File: src/rtl/lcd_spi_writer.sv
// lcd_spi_writer: serial back end turning LCD controller write requests into 4-wire SPI bytes and reset-pin updates.
//   clk, rst      : system clock, synchronous active-high reset
//   en_i[1:0]     : request, bit0 = SPI byte write, bit1 = reset-pin write
//   data_i[8:0]   : bit8 = D/C, bits7:0 = byte (MSB first); bit0 = reset level for pin writes
//   done_o[1:0]   : one-cycle completion pulse, bit0 = byte written, bit1 = reset pin updated
//   busy_o        : high while a byte is in flight
//   lcd_cs_n_o, lcd_sclk_o, lcd_mosi_o, lcd_dc_o : SPI mode 0 pins
//   lcd_rst_o     : panel hardware reset, active low
module lcd_spi_writer #(
    parameter int CLK_DIV        = 2,
    parameter bit RST_LEVEL_INIT = 1'b1
) (
    input  logic       clk,
    input  logic       rst,
    input  logic [1:0] en_i,
    input  logic [8:0] data_i,
    output logic [1:0] done_o,
    output logic       busy_o,
    output logic       lcd_cs_n_o,
    output logic       lcd_sclk_o,
    output logic       lcd_mosi_o,
    output logic       lcd_dc_o,
    output logic       lcd_rst_o
);
    typedef enum logic [1:0] {IDLE, SHIFT, HOLD, DONE} state_t;
    localparam logic [7:0] PH_LAST = 8'(CLK_DIV - 1);
    state_t state, state_nx;
    logic [7:0] ph;
    logic [2:0] bit_cnt;
    logic [6:0] sh;
    logic ph_end;
    assign ph_end = ph == PH_LAST;
    always_comb begin
        state_nx = state;
        case (state)
            IDLE:  state_nx = en_i[0] ? SHIFT : IDLE;
            SHIFT: state_nx = (ph_end && lcd_sclk_o && bit_cnt == 3'd0) ? HOLD : SHIFT;
            HOLD:  state_nx = ph_end ? DONE : HOLD;
            DONE:  state_nx = IDLE;
            default: state_nx = IDLE;
        endcase
    end
    always_ff @(posedge clk) begin
        if (rst) begin
            state      <= IDLE;
            ph         <= 8'd0;
            bit_cnt    <= 3'd0;
            sh         <= 7'd0;
            done_o     <= 2'b00;
            busy_o     <= 1'b0;
            lcd_cs_n_o <= 1'b1;
            lcd_sclk_o <= 1'b0;
            lcd_mosi_o <= 1'b0;
            lcd_dc_o   <= 1'b0;
            lcd_rst_o  <= RST_LEVEL_INIT;
        end else begin
            state  <= state_nx;
            done_o <= 2'b00;
            // phase counter runs only while a frame is active and restarts each half-period
            ph <= ((state == SHIFT || state == HOLD) && !ph_end) ? ph + 8'd1 : 8'd0;
            case (state)
                IDLE: begin
                    if (en_i[0]) begin
                        sh         <= data_i[6:0];
                        bit_cnt    <= 3'd7;
                        lcd_cs_n_o <= 1'b0;
                        lcd_dc_o   <= data_i[8];
                        lcd_mosi_o <= data_i[7];
                        busy_o     <= 1'b1;
                    end else if (en_i[1]) begin
                        lcd_rst_o <= data_i[0];
                        done_o    <= 2'b10;
                    end
                end
                SHIFT: begin
                    if (ph_end) begin
                        lcd_sclk_o <= !lcd_sclk_o;
                        // next bit is presented on the falling edge, except after the last bit
                        if (lcd_sclk_o && bit_cnt != 3'd0) begin
                            bit_cnt    <= bit_cnt - 3'd1;
                            sh         <= {sh[5:0], 1'b0};
                            lcd_mosi_o <= sh[6];
                        end
                    end
                end
                HOLD: begin
                    if (ph_end) begin
                        lcd_cs_n_o <= 1'b1;
                        done_o     <= 2'b01;
                        busy_o     <= 1'b0;
                    end
                end
                default: ;
            endcase
        end
    end
endmodule
File: config.mk
export PLATFORM = ihp-sg13g2
export DESIGN_NAME = lcd_spi_writer
export DESIGN_NICKNAME = d
export VERILOG_FILES = /design/src/rtl/lcd_spi_writer.sv
export SDC_FILE = /design/constraint.sdc
export NUM_CORES = 1
export LEC_CHECK = 0
export ABC_AREA = 0
export CAP_MARGIN = 20
export CORE_MARGIN = 20
export CORE_UTILIZATION = 50
export DETAILED_ROUTE_END_ITERATION = 8
export DONT_BUFFER_PORTS = 1
export HOLD_SLACK_MARGIN = 0.03
export PLACE_DENSITY = 0.74
export REMOVE_ABC_BUFFERS = 1
export SYNTH_ARGS = -nofsm -noshare
export SYNTH_HDL_FRONTEND = slang
export SYNTH_SLANG_ARGS = --single-unit
File: constraint.sdc
create_clock -name clk -period 0.9 [get_ports clk]
set_input_delay 0.045 -clock clk [delete_from_list [all_inputs] [get_ports clk]]
set_output_delay 0.045 -clock clk [all_outputs]
set_load 0.01 [all_outputs]
==> reports/qor.txt, run 1 <==
Outcome - finished, violations left
Failing checks - hold timing, setup timing
Power Dens Cells - 755 nW/um2
YS warnings - 1
CP Data Required Time - 0.98 ns
Ports - 21
Die X - 112 um
Fmax - 0.985 GHz
Via count - 1128
Synth-to-layout area growth - 23.9%
Routed wire length - 4370 um
Ratio of cells with drive above 1 in the final layout - 13.8%
Fillers - 231
HP Class - input pin to flop
Mean Syn Cell Area - 17.3 um2
DR pass1 iterations - 4
Post-Layout Cell Count - 210
Placement Cell Area - 2950 um2
Well-Tap Cells - 0
First-pass GRT wire length - 7290 um
CP Data Arrival Time - 1.09 ns
Routability cong. - 0.480
Crit share post-route - 113%
Minimum clock period - 1.01 ns
Routed Antenna Nets - 0
Hpwl dp - 3370 um
Post-synthesis simple-gate area fraction - 23.1%
Drt drc - 0
Max Root-Sink Buffers - 2
Final Max Tran Viols - 0
CTS tree - built
Die H - 112 um
Worst-Margin Slew - 0.192 ns
CP Class - flop to flop
Seq cells post-synth - 28
WL Metal2 - 2580 um
RSZ-0062 raised after global routing - true
Post-CTS Hold Fix Bufs - 4
Critical path capture point type - flop
Relative slew slack - 92.3%
Synth cell types - 28
Total die area - 12500 um2
Row cnt - 18
Initial Utilization - 53.1%
All-layer global routing usage - 5.36%
Post-synthesis sequential area ratio - 53.5%
Most common cell after layout, fill and taps aside - tiehi
Clock latency on the worst-skew pair - 0.20 ns
Nets - 225
ANT cells - 0
Port Buffers - 0
CTS buffer count - 5
Mapped Area - 2570 um2
Final count of hold timing violations - 12
Routed WL per cell - 20.8 um
Type of origin of the critical path - flop
Max_cap viols - 0
CTS root buffer - buf_4
VDD IR-drop max - 5190 uV
Post-synthesis compound-gate area fraction - 9.76%
Pin count of the biggest net entering global routing - 30
Metal4 WL - 124 um
WL Metal3 - 1670 um
Placed Cells incl. Taps - 196
Xor-xnor portion of the synthesized cell area - 3.39%
CTS H-tree lvls - 2
Initial antenna violation count - 0
Design area - 3180 um2
Most frequent cells in the layout - 28 x tiehi, 27 x dfrbpq_1, 24 x buf_1, 19 x nand2_1, 13 x a21oi_1
Crit Path Max Fanout - 8
Largest family of logic cells by synthesized area - simple AND/OR/NAND/NOR gates
Final core occ - 65.8%
Most used DFF post-synth - dfrbpq_1
GR Overflow Total - 0
P_leak - 121 nW
Vias in the first global route - 1227
Initial DRC count - 77
Synth Instances - 148
Max-fanout violation count - 0
Setup Viol. Count Final - 24
Worst clock skew - 0.00475 ns
Worst hold slack - -0.0938 ns
Clk slew on worst S/H paths - 0.05 ns
Mux cell area share after synthesis - 6.37%
Final worst slack - -0.115 ns
Clock sink count - 28
Core box area - 4830 um2
Vias/cell - 5.37
==> worst max-delay path, cell delays in order (launching register included) <==
cell      delay (ns)
dfrbpq_1        0.18
or4_1           0.23
or3_2           0.23
buf_2           0.10
nand2_2         0.11
nor2_1          0.05
==> area by class of cell <==
class / count / area (um2) / share of cell area (%)
inverter: 5 / 27.2 / 0.856
timing repair buffer: 37 / 361 / 11.4
clock buffer: 5 / 72.6 / 2.28
multi-input combinational: 107 / 1140 / 35.9
sequential: 28 / 1370 / 43.2
tie: 28 / 203 / 6.39
==> synthesized netlist by cell type, types with 2 or more instances <==
master / instances / share of area, %
buf_1: 5 / 1.4
nor2b_1: 10 / 3.5
a21oi_1: 14 / 5.0
or2_1: 2 / 0.71
nor2_1: 13 / 3.7
nor3_1: 5 / 1.8
nand3b_1: 2 / 0.99
o21ai_1: 5 / 1.8
a221oi_1: 2 / 1.1
mux2_1: 9 / 6.4
nand3_1: 4 / 1.4
inv_1: 5 / 1.1
buf_4: 2 / 1.1
dfrbpq_1: 28 / 53
xor2_1: 5 / 2.8
nand2b_1: 4 / 1.4
a21o_1: 3 / 1.5
nand2_1: 20 / 5.7
==> kinds of logic (layout without fill, tap and decap cells) <==
| group | after synthesis | after routing |
|---|---|---|
| xor+xnor | 6 | 6 |
| compound gates | 25 | 25 |
| simple gates | 67 | 67 |
| other cells | 1 | 28 |
| mux | 9 | 9 |
| buf+inv | 12 | 47 |
| flops | 28 | 28 |
==> worst paths after layout <==
kind	from	end	slack, ns	cells after the start
min	rst	state[1]$_SDFF_PP0_	-0.09	1
max	ph[4]$_SDFF_PP0_	ph[2]$_SDFF_PP0_	-0.11	5
min reg2reg	busy_o$_SDFFE_PP0P_	busy_o$_SDFFE_PP0P_	0.34	2
max reg2reg	ph[4]$_SDFF_PP0_	ph[2]$_SDFF_PP0_	-0.11	5
==> power by group <==
part	switching, mW	total [mW]	internal [mW]
registers	0.0226	1.75	1.73
logic	0.0984	0.196	0.0976
clock network	0.245	0.450	0.205
total	0.365	2.40	2.03
==> per-stage QoR <==
| stage | setup slack (ns) | power (mW) | TNS, ns |
|---|---|---|---|
| CTS | -0.126 | 2.41 | -2.44 |
| finish | -0.115 | 2.40 | -2.18 |
| detailed placement | -0.131 | 1.95 | -1.83 |
| global route | -0.165 | 2.48 | -3.54 |
| floorplan | -0.214 | 1.88 | -2.16 |
| global placement | -0.0816 | 1.94 | -1.10 |
==> routing by layer <==
| metal | vias to the layer above | share of wire (%) | GRT usage [%] |
|---|---|---|---|
| Metal1 | 622 | - | - |
| Metal2 | 492 | 59 | 14.9 |
| Metal3 | 14 | 38 | 7.42 |
| Metal4 | 0 | 2.8 | 0.195 |
| Metal5 | - | 0 | 0 |
==> flip-flops by register name, indices dropped and copies added, names as in the netlist <==
signal / flops
ph: 8
sh: 7
bit_cnt: 3
done_o: 2
state: 2
busy_o: 1
lcd_cs_n_o: 1
lcd_dc_o: 1
lcd_mosi_o: 1
lcd_rst_o: 1
lcd_sclk_o: 1
==> timing repair <==
action,in CTS,in global routing
resized for setup,4,10
hold endpoints to repair,20,20
pin swaps,17,8
setup buffers,4,1
setup endpoints to repair,25,27
No activity file was read; power rests on OpenSTA's default activity.
==> run 2, diff against run 1 <==
--- a/config.mk
+++ b/config.mk
@@ -8,11 +8,11 @@
 export ABC_AREA = 0
 export CAP_MARGIN = 20
 export CORE_MARGIN = 20
-export CORE_UTILIZATION = 50
+export CORE_UTILIZATION = 55
 export DETAILED_ROUTE_END_ITERATION = 8
 export DONT_BUFFER_PORTS = 1
 export HOLD_SLACK_MARGIN = 0.03
-export PLACE_DENSITY = 0.74
+export PLACE_DENSITY = 0.81
 export REMOVE_ABC_BUFFERS = 1
 export SYNTH_ARGS = -nofsm -noshare
 export SYNTH_HDL_FRONTEND = slang
==> run 2 against run 1 <==
Compared with the run above:
- highest routed layer unchanged
- non-clock buffer count increased by 20
- flip-flop and latch count unchanged
- the run ends with setup timing unresolved
- sequential share of layout area decreased by 2.4 points
- clock skew decreased by 0.0013 ns
- fmax decreased by 2.8%
- clock-buffer cell count unchanged
- setup slack got worse by 0.029 ns
- combinational power increased by 24%
- power decreased by 2.7%
- largest power group unchanged
- global-route usage increased by 0.40 points
- die area decreased by 5.9%
- critical endpoint is now sh[5]$_SDFFE_PP0P_
- register-to-register slack got worse by 0.03 ns
==> reports/qor.txt, run 2 (synthesis gave the netlist of run 1 again) <==
Outcome - finished, violations left
Failing checks - setup timing
R2R setup slack - -0.14 ns (-0.03 ns)
Drt drc - 0 (unchanged)
Sw Pwr - 0.383 mW (+4.8%)
Flop pwr share - 74.7% (+1.6 points)
Die X - 108 um (-3.0%)
Total power draw - 2.34 mW (-2.7%)
DR pass1 iterations - 4 (unchanged)
ANT cells - 0 (unchanged)
CTS root buffer - buf_2
Final count of hold timing violations - 0 (-12)
CTS H-tree lvls - 2 (unchanged)
GRT Max-Usage Layer - Metal2
Metal3 usage - 7.71% (+0.29 points)
Nets - 245 (+8.9%)
GR Util Metal4 - 0.364% (+0.17 points)
Ratio of cells with drive above 1 in the final layout - 14.3% (+0.54 points)
Max reg flops - 8 (unchanged)
HP Class - input pin to flop
Clock sink count - 28 (unchanged)
Fmax - 0.958 GHz (-2.8%)
VDD IR-drop max - 4230 uV (-19%)
Clk network pwr share - 14.8% (-3.9 points)
Most frequent cells in the layout - 36 x buf_1, 28 x tiehi, 26 x dfrbpq_1, 18 x nand2_1, 12 x a21oi_1
Worst-Margin Slew - 0.193 ns (+0.000927 ns)
CP Class - flop to flop
Initial Utilization - 59.0% (+5.9 points)
GR Util Metal2 - 16.1% (+1.3 points)
Power Dens Cells - 692 nW/um2 (-8.3%)
Hold path startpoint - data_i[1]
CTS tree - built
Crit-path cells - or4_1, nor3_2, a22oi_1, buf_4, mux2_1
First-pass GRT wire length - 7730 um (+5.9%)
Crit Path Max Fanout - 4 (-4)
Final worst slack - -0.144 ns (-0.0290 ns)
Max Root-Sink Buffers - 2 (unchanged)
Switching share of power - 16.4% (+1.2 points)
Ports - 21 (unchanged)
Routed wire length - 5270 um (+21%)
Pin count of the biggest net entering global routing - 25 (-17%)
Total die area - 11700 um2 (-5.9%)
All-layer global routing usage - 5.76% (+0.40 points)
Well-Tap Cells - 0 (unchanged)
CP Launch Point - ph[4]$_SDFF_PP0_
P_leak - 83.3 nW (-31%)
Clock latency on the worst-skew pair - 0.21 ns (about the same)
Int Pwr - 1.95 mW (-4.1%)
GR Overflow Total - 0 (unchanged)
Hpwl dp - 3300 um (-2.0%)
Setup Viol. Count Final - 25 (+4.2%)
Minimum clock period - 1.04 ns (+0.0290 ns)
CP Data Required Time - 0.99 ns (about the same)
Max_cap viols - 0 (unchanged)
Crit Reg-Reg Startpoint - ph[4]$_SDFF_PP0_
Routability cong. - 0.510 (+6.3%)
Design area - 3370 um2 (+6.1%)
Setup TNS - -2.33 ns (-0.150 ns)
Via count - 1309 (+16%)
Initial DRC count - 131 (+70%)
CP Data Arrival Time - 1.14 ns (+0.05 ns)
Clk slew on worst S/H paths - 0.07 ns (+0.02 ns)
Die H - 108 um (-3.0%)
CTS buffer count - 5 (unchanged)
Hold Path End - sh[1]$_SDFFE_PP0P_
Top reg by flops - ph
Slowest CP cell - or4_1
Crit share post-route - 116% (+3.2 points)
Type of origin of the critical path - flop
Reg2reg end - sh[5]$_SDFFE_PP0P_
Most common cell after layout, fill and taps aside - buf_1
Worst clock skew - 0.00343 ns (-0.00132 ns)
Logic pwr share - 10.5% (+2.3 points)
Critical path capture point type - flop
Initial antenna violation count - 0 (unchanged)
Vias/cell - 5.69 (+6.0%)
Placement Cell Area - 2960 um2 (+0.25%)
Routed WL per cell - 22.9 um (+10%)
RSZ-0062 raised after global routing - true
Row cnt - 17 (-1)
Max-fanout violation count - 0 (unchanged)
Core box area - 4350 um2 (-10%)
Min-Delay Path Depth - 3 (+2)
Final core occ - 77.6% (+12 points)
Reg2Reg Depth - 5 (unchanged)
Port Buffers - 0 (unchanged)
Vias in the first global route - 1242 (+1.2%)
Final Max Tran Viols - 0 (unchanged)
Relative slew slack - 92.3% (about the same)
Synth-to-layout area growth - 31.5%
Worst path max stage delay - 0.24 ns (about the same)
Routed Antenna Nets - 0 (unchanged)
Top flop regs - ph x8, sh x7, bit_cnt x3
[run 2: cell types whose count changed in the layout (fill, tap and decap cells not counted), sizes merged]
cell         change
dlygate4sd3      +7
buf             +13
[run 2: area by class of cell]
class                   instances  area, um2
tie cells                      28        203
clock buffers                   5       45.4
fillers                       173        976
flip-flops and latches         28       1380
inverters                       5       27.2
multi-input cells             107       1150
repair buffers                 57        572
[run 2: how the worst max path moves through the flow]
| stage | to |
|---|---|
| after global routing | busy_o$_SDFFE_PP0P_ |
| after floorplan | bit_cnt[1]$_SDFFE_PP0P_ |
| after global placement | sh[4]$_SDFFE_PP0P_ |
| after CTS | sh[4]$_SDFFE_PP0P_ |
| after detailed placement | state[0]$_SDFF_PP0_ |
| final | sh[5]$_SDFFE_PP0P_ |
[run 2: worst max-delay path: cells and delay by family, from the launching register on]
family / cells / cell delay [ns]
AND/OR/NAND/NOR: 2 / 0.34
flip-flops: 1 / 0.19
AO/OA/AOI/OAI: 1 / 0.13
multiplexers: 1 / 0.14
buffers and inverters: 1 / 0.12
[run 2: stage by stage]
step | hold slack [ns] | instances | setup WS [ns]
floorplan | 0.0977 | 168 | -0.214
global placement | 0.117 | 199 | -0.0797
detailed placement | 0.115 | 199 | -0.105
CTS | 0.0330 | 216 | -0.108
global route | 0.0429 | 230 | -0.185
finish | 0.0575 | 230 | -0.144
[run 2: per-layer routing]
metal	vias up	routed length [um]
Metal2	606	3080
Metal3	41	1880
Metal4	0	315
Metal5	-	0
Metal1	662	-
[run 2: power groups by stage]
stage               Sequential (mW)  Clock, mW  Combinational, mW
global placement               1.77          0              0.167
global route                   1.74      0.398              0.264
floorplan                      1.77          0              0.111
finish                         1.74      0.346              0.244
detailed placement             1.78          0              0.173
CTS                            1.74      0.358              0.207
[run 2: what timing repair did]
| action | in CTS | in global routing |
|---|---|---|
| setup endpoints to repair | 26 | 27 |
| hold buffers | 8 | 3 |
| hold endpoints to repair | 20 | 7 |
| setup buffers | 4 | 7 |
| gates resized for setup | 11 | 6 |
| pin swaps | 19 | 8 |
==> run 3, diff against run 2 <==
--- a/config.mk
+++ b/config.mk
@@ -11,8 +11,8 @@
 export CORE_UTILIZATION = 55
 export DETAILED_ROUTE_END_ITERATION = 8
 export DONT_BUFFER_PORTS = 1
-export HOLD_SLACK_MARGIN = 0.03
-export PLACE_DENSITY = 0.81
+export HOLD_SLACK_MARGIN = 0.05
+export PLACE_DENSITY = 0.78
 export REMOVE_ABC_BUFFERS = 1
 export SYNTH_ARGS = -nofsm -noshare
 export SYNTH_HDL_FRONTEND = slang
==> constraint.sdc (replaced) <==
create_clock -name clk -period 1.3 [get_ports clk]
set_input_delay 0.065 -clock clk [delete_from_list [all_inputs] [get_ports clk]]
set_output_delay 0.065 -clock clk [all_outputs]
set_load 0.01 [all_outputs]
==> run 3 against run 2 <==
Compared with the run above:
- the run now ends clean
- worst hold slack gained 0.0082 ns
- combinational power shrank 50%
- critical path depth is the same
- sequential power shrank 30%
- design area shrank 13%
- via count shrank 18%
==> reports/qor.txt, run 3 (synthesis gave the netlist of run 1 again) <==
Final count of hold timing violations - 0 (unchanged)
Top flop regs - ph x8, sh x7, bit_cnt x3
Final Max Tran Viols - 0 (unchanged)
Core box area - 4350 um2 (unchanged)
Setup Viol. Count Final - 0 (-100%)
Int Pwr - 1.33 mW (-32%)
Clk network pwr share - 15.4% (+0.6 points)
Register Area - 1370 um2 (-0.26%)
Nets - 204 (-17%)
CP Launch Point - ph[4]$_SDFF_PP0_
Die X - 108 um (unchanged)
CTS H-tree lvls - 2 (unchanged)
CP Data Arrival Time - 1.27 ns (+0.13 ns)
ANT cells - 0 (unchanged)
Sw Pwr - 0.249 mW (-35%)
Max Root-Sink Buffers - 2 (unchanged)
Total die area - 11700 um2 (unchanged)
Hpwl dp - 2820 um (-15%)
Via count - 1071 (-18%)
Pre-CTS WS - 0.151 ns (+0.256 ns)
CP Data Required Time - 1.40 ns (+0.41 ns)
Flop pwr share - 76.8% (+2.1 points)
Synth-to-layout area growth - 14.6%
CTS root buffer - buf_2
HP Class - input pin to flop
GR Overflow Total - 0 (unchanged)
Initial Utilization - 59.0% (unchanged)
Reg2Reg Depth - 5 (unchanged)
Ratio of cells with drive above 1 in the final layout - 4.76% (-9.6 points)
Area of the multi-input gates - 1090 um2 (-4.9%)
RSZ-0062 raised after global routing - false
Vias/cell - 5.67 (-0.43%)
Routed WL per cell - 21.7 um (-5.4%)
Drt drc - 0 (unchanged)
Max reg flops - 8 (unchanged)
CTS buffer count - 5 (unchanged)
Outcome - completed
Ports - 21 (unchanged)
Type of origin of the critical path - flop
Critical path capture point type - flop
Final worst slack - 0.129 ns (+0.272 ns)
Placed Cells incl. Taps - 171 (-14%)
Max_cap viols - 0 (unchanged)
Worst hold slack - 0.0658 ns (+0.00824 ns)
CP Class - flop to flop
Post-CTS Resized - 0 (-11)
Well-Tap Cells - 0 (unchanged)
Routed wire length - 4100 um (-22%)
Pin count of the biggest net entering global routing - 29 (+16%)
DR pass1 iterations - 4 (unchanged)
Design area - 2940 um2 (-13%)
P_leak - 103 nW (+24%)
Initial DRC count - 123 (-6.1%)
Clk slew on worst S/H paths - 0.08 ns (about the same)
Clock sink count - 28 (unchanged)
CTS tree - built
VDD IR-drop max - 3810 uV (-9.9%)
Logic pwr share - 7.8% (-2.7 points)
Row cnt - 17 (unchanged)
Final core occ - 67.6% (-9.9 points)
Clock latency on the worst-skew pair - 0.21 ns (about the same)
Post-CTS Hold Fix Bufs - 7 (-1)
Setup bufs post-CTS - 0 (-4)
Crit Path Max Fanout - 8 (+4)
Vias in the first global route - 1051 (-15%)
Power Dens Cells - 536 nW/um2 (-23%)
Port Buffers - 0 (unchanged)
Routability cong. - 0.500 (-2.0%)
Initial antenna violation count - 0 (unchanged)
Hold path startpoint - data_i[6]
Minimum clock period - 1.17 ns (+0.128 ns)
Fillers - 200 (+16%)
Reg2reg end - sh[2]$_SDFFE_PP0P_
Worst-Margin Slew - 0.212 ns (+0.0191 ns)
Crit share post-route - 90.1% (-26 points)
Max-fanout violation count - 0 (unchanged)
R2R setup slack - 0.13 ns (+0.27 ns)
All-layer global routing usage - 4.89% (-0.87 points)
Crit Reg-Reg Startpoint - ph[4]$_SDFF_PP0_
Fmax - 0.854 GHz (-11%)
First-pass GRT wire length - 6390 um (-17%)
Routed Antenna Nets - 0 (unchanged)
Critical Path Sink - sh[2]$_SDFFE_PP0P_
Setup TNS - 0 ns (+2.33 ns)
Die H - 108 um (unchanged)
Placement Cell Area - 2720 um2 (-8.1%)
Post-Layout Cell Count - 189 (-18%)
Relative slew slack - 91.5% (-0.76 points)
Top reg by flops - ph
Total power draw - 1.58 mW (-33%)
Switching share of power - 15.8% (-0.57 points)
Worst clock skew - 0.00526 ns (+0.00183 ns)
Most frequent cells in the layout - 28 x dfrbpq_1, 28 x tiehi, 20 x nand2_1, 14 x a21oi_1, 13 x nor2_1
run 3: area by class of cell:
cell class                 count  share of cell area (%)
clock buffer                   5                    1.54
multi-input combinational    107                    37.2
tie                           28                    6.91
timing repair buffer          16                    6.79
inverter                       5                   0.925
sequential                    28                    46.6
run 3: worst min path at each step:
stage                              endpoint  slack (ns)  depth (start not counted)
floorplan               busy_o$_SDFFE_PP0P_        0.12                          1
global placement        state[1]$_SDFF_PP0_        0.14                          1
detailed placement  lcd_sclk_o$_SDFFE_PP0P_        0.14                          1
CTS                      sh[5]$_SDFFE_PP0P_        0.06                          3
global route             sh[6]$_SDFFE_PP0P_        0.05                          3
finish                   sh[6]$_SDFFE_PP0P_        0.07                          3
run 3: power by group through the flow:
stage	Clock, mW	Sequential [mW]	Combinational [mW]
floorplan	0	1.23	0.0772
global placement	0	1.23	0.0901
detailed placement	0	1.24	0.0935
CTS	0.253	1.21	0.114
global route	0.283	1.21	0.136
finish	0.242	1.21	0.123
run 3: critical path: stages (launching register included):
cell	delay, ns
dfrbpq_1	0.23
or4_1	0.26
nor3_2	0.11
a22oi_1	0.13
buf_2	0.18
mux2_1	0.16
run 3: metal layers:
| layer | part of all wire (%) | vias to the layer above | global-route usage [%] | wire [um] |
|---|---|---|---|---|
| Metal1 | - | 574 | - | - |
| Metal3 | 40 | 31 | 6.96 | 1620 |
| Metal5 | 0.27 | - | 0 | 11 |
| Metal2 | 56 | 464 | 12.9 | 2280 |
| Metal4 | 4.4 | 2 | 0.566 | 182 |
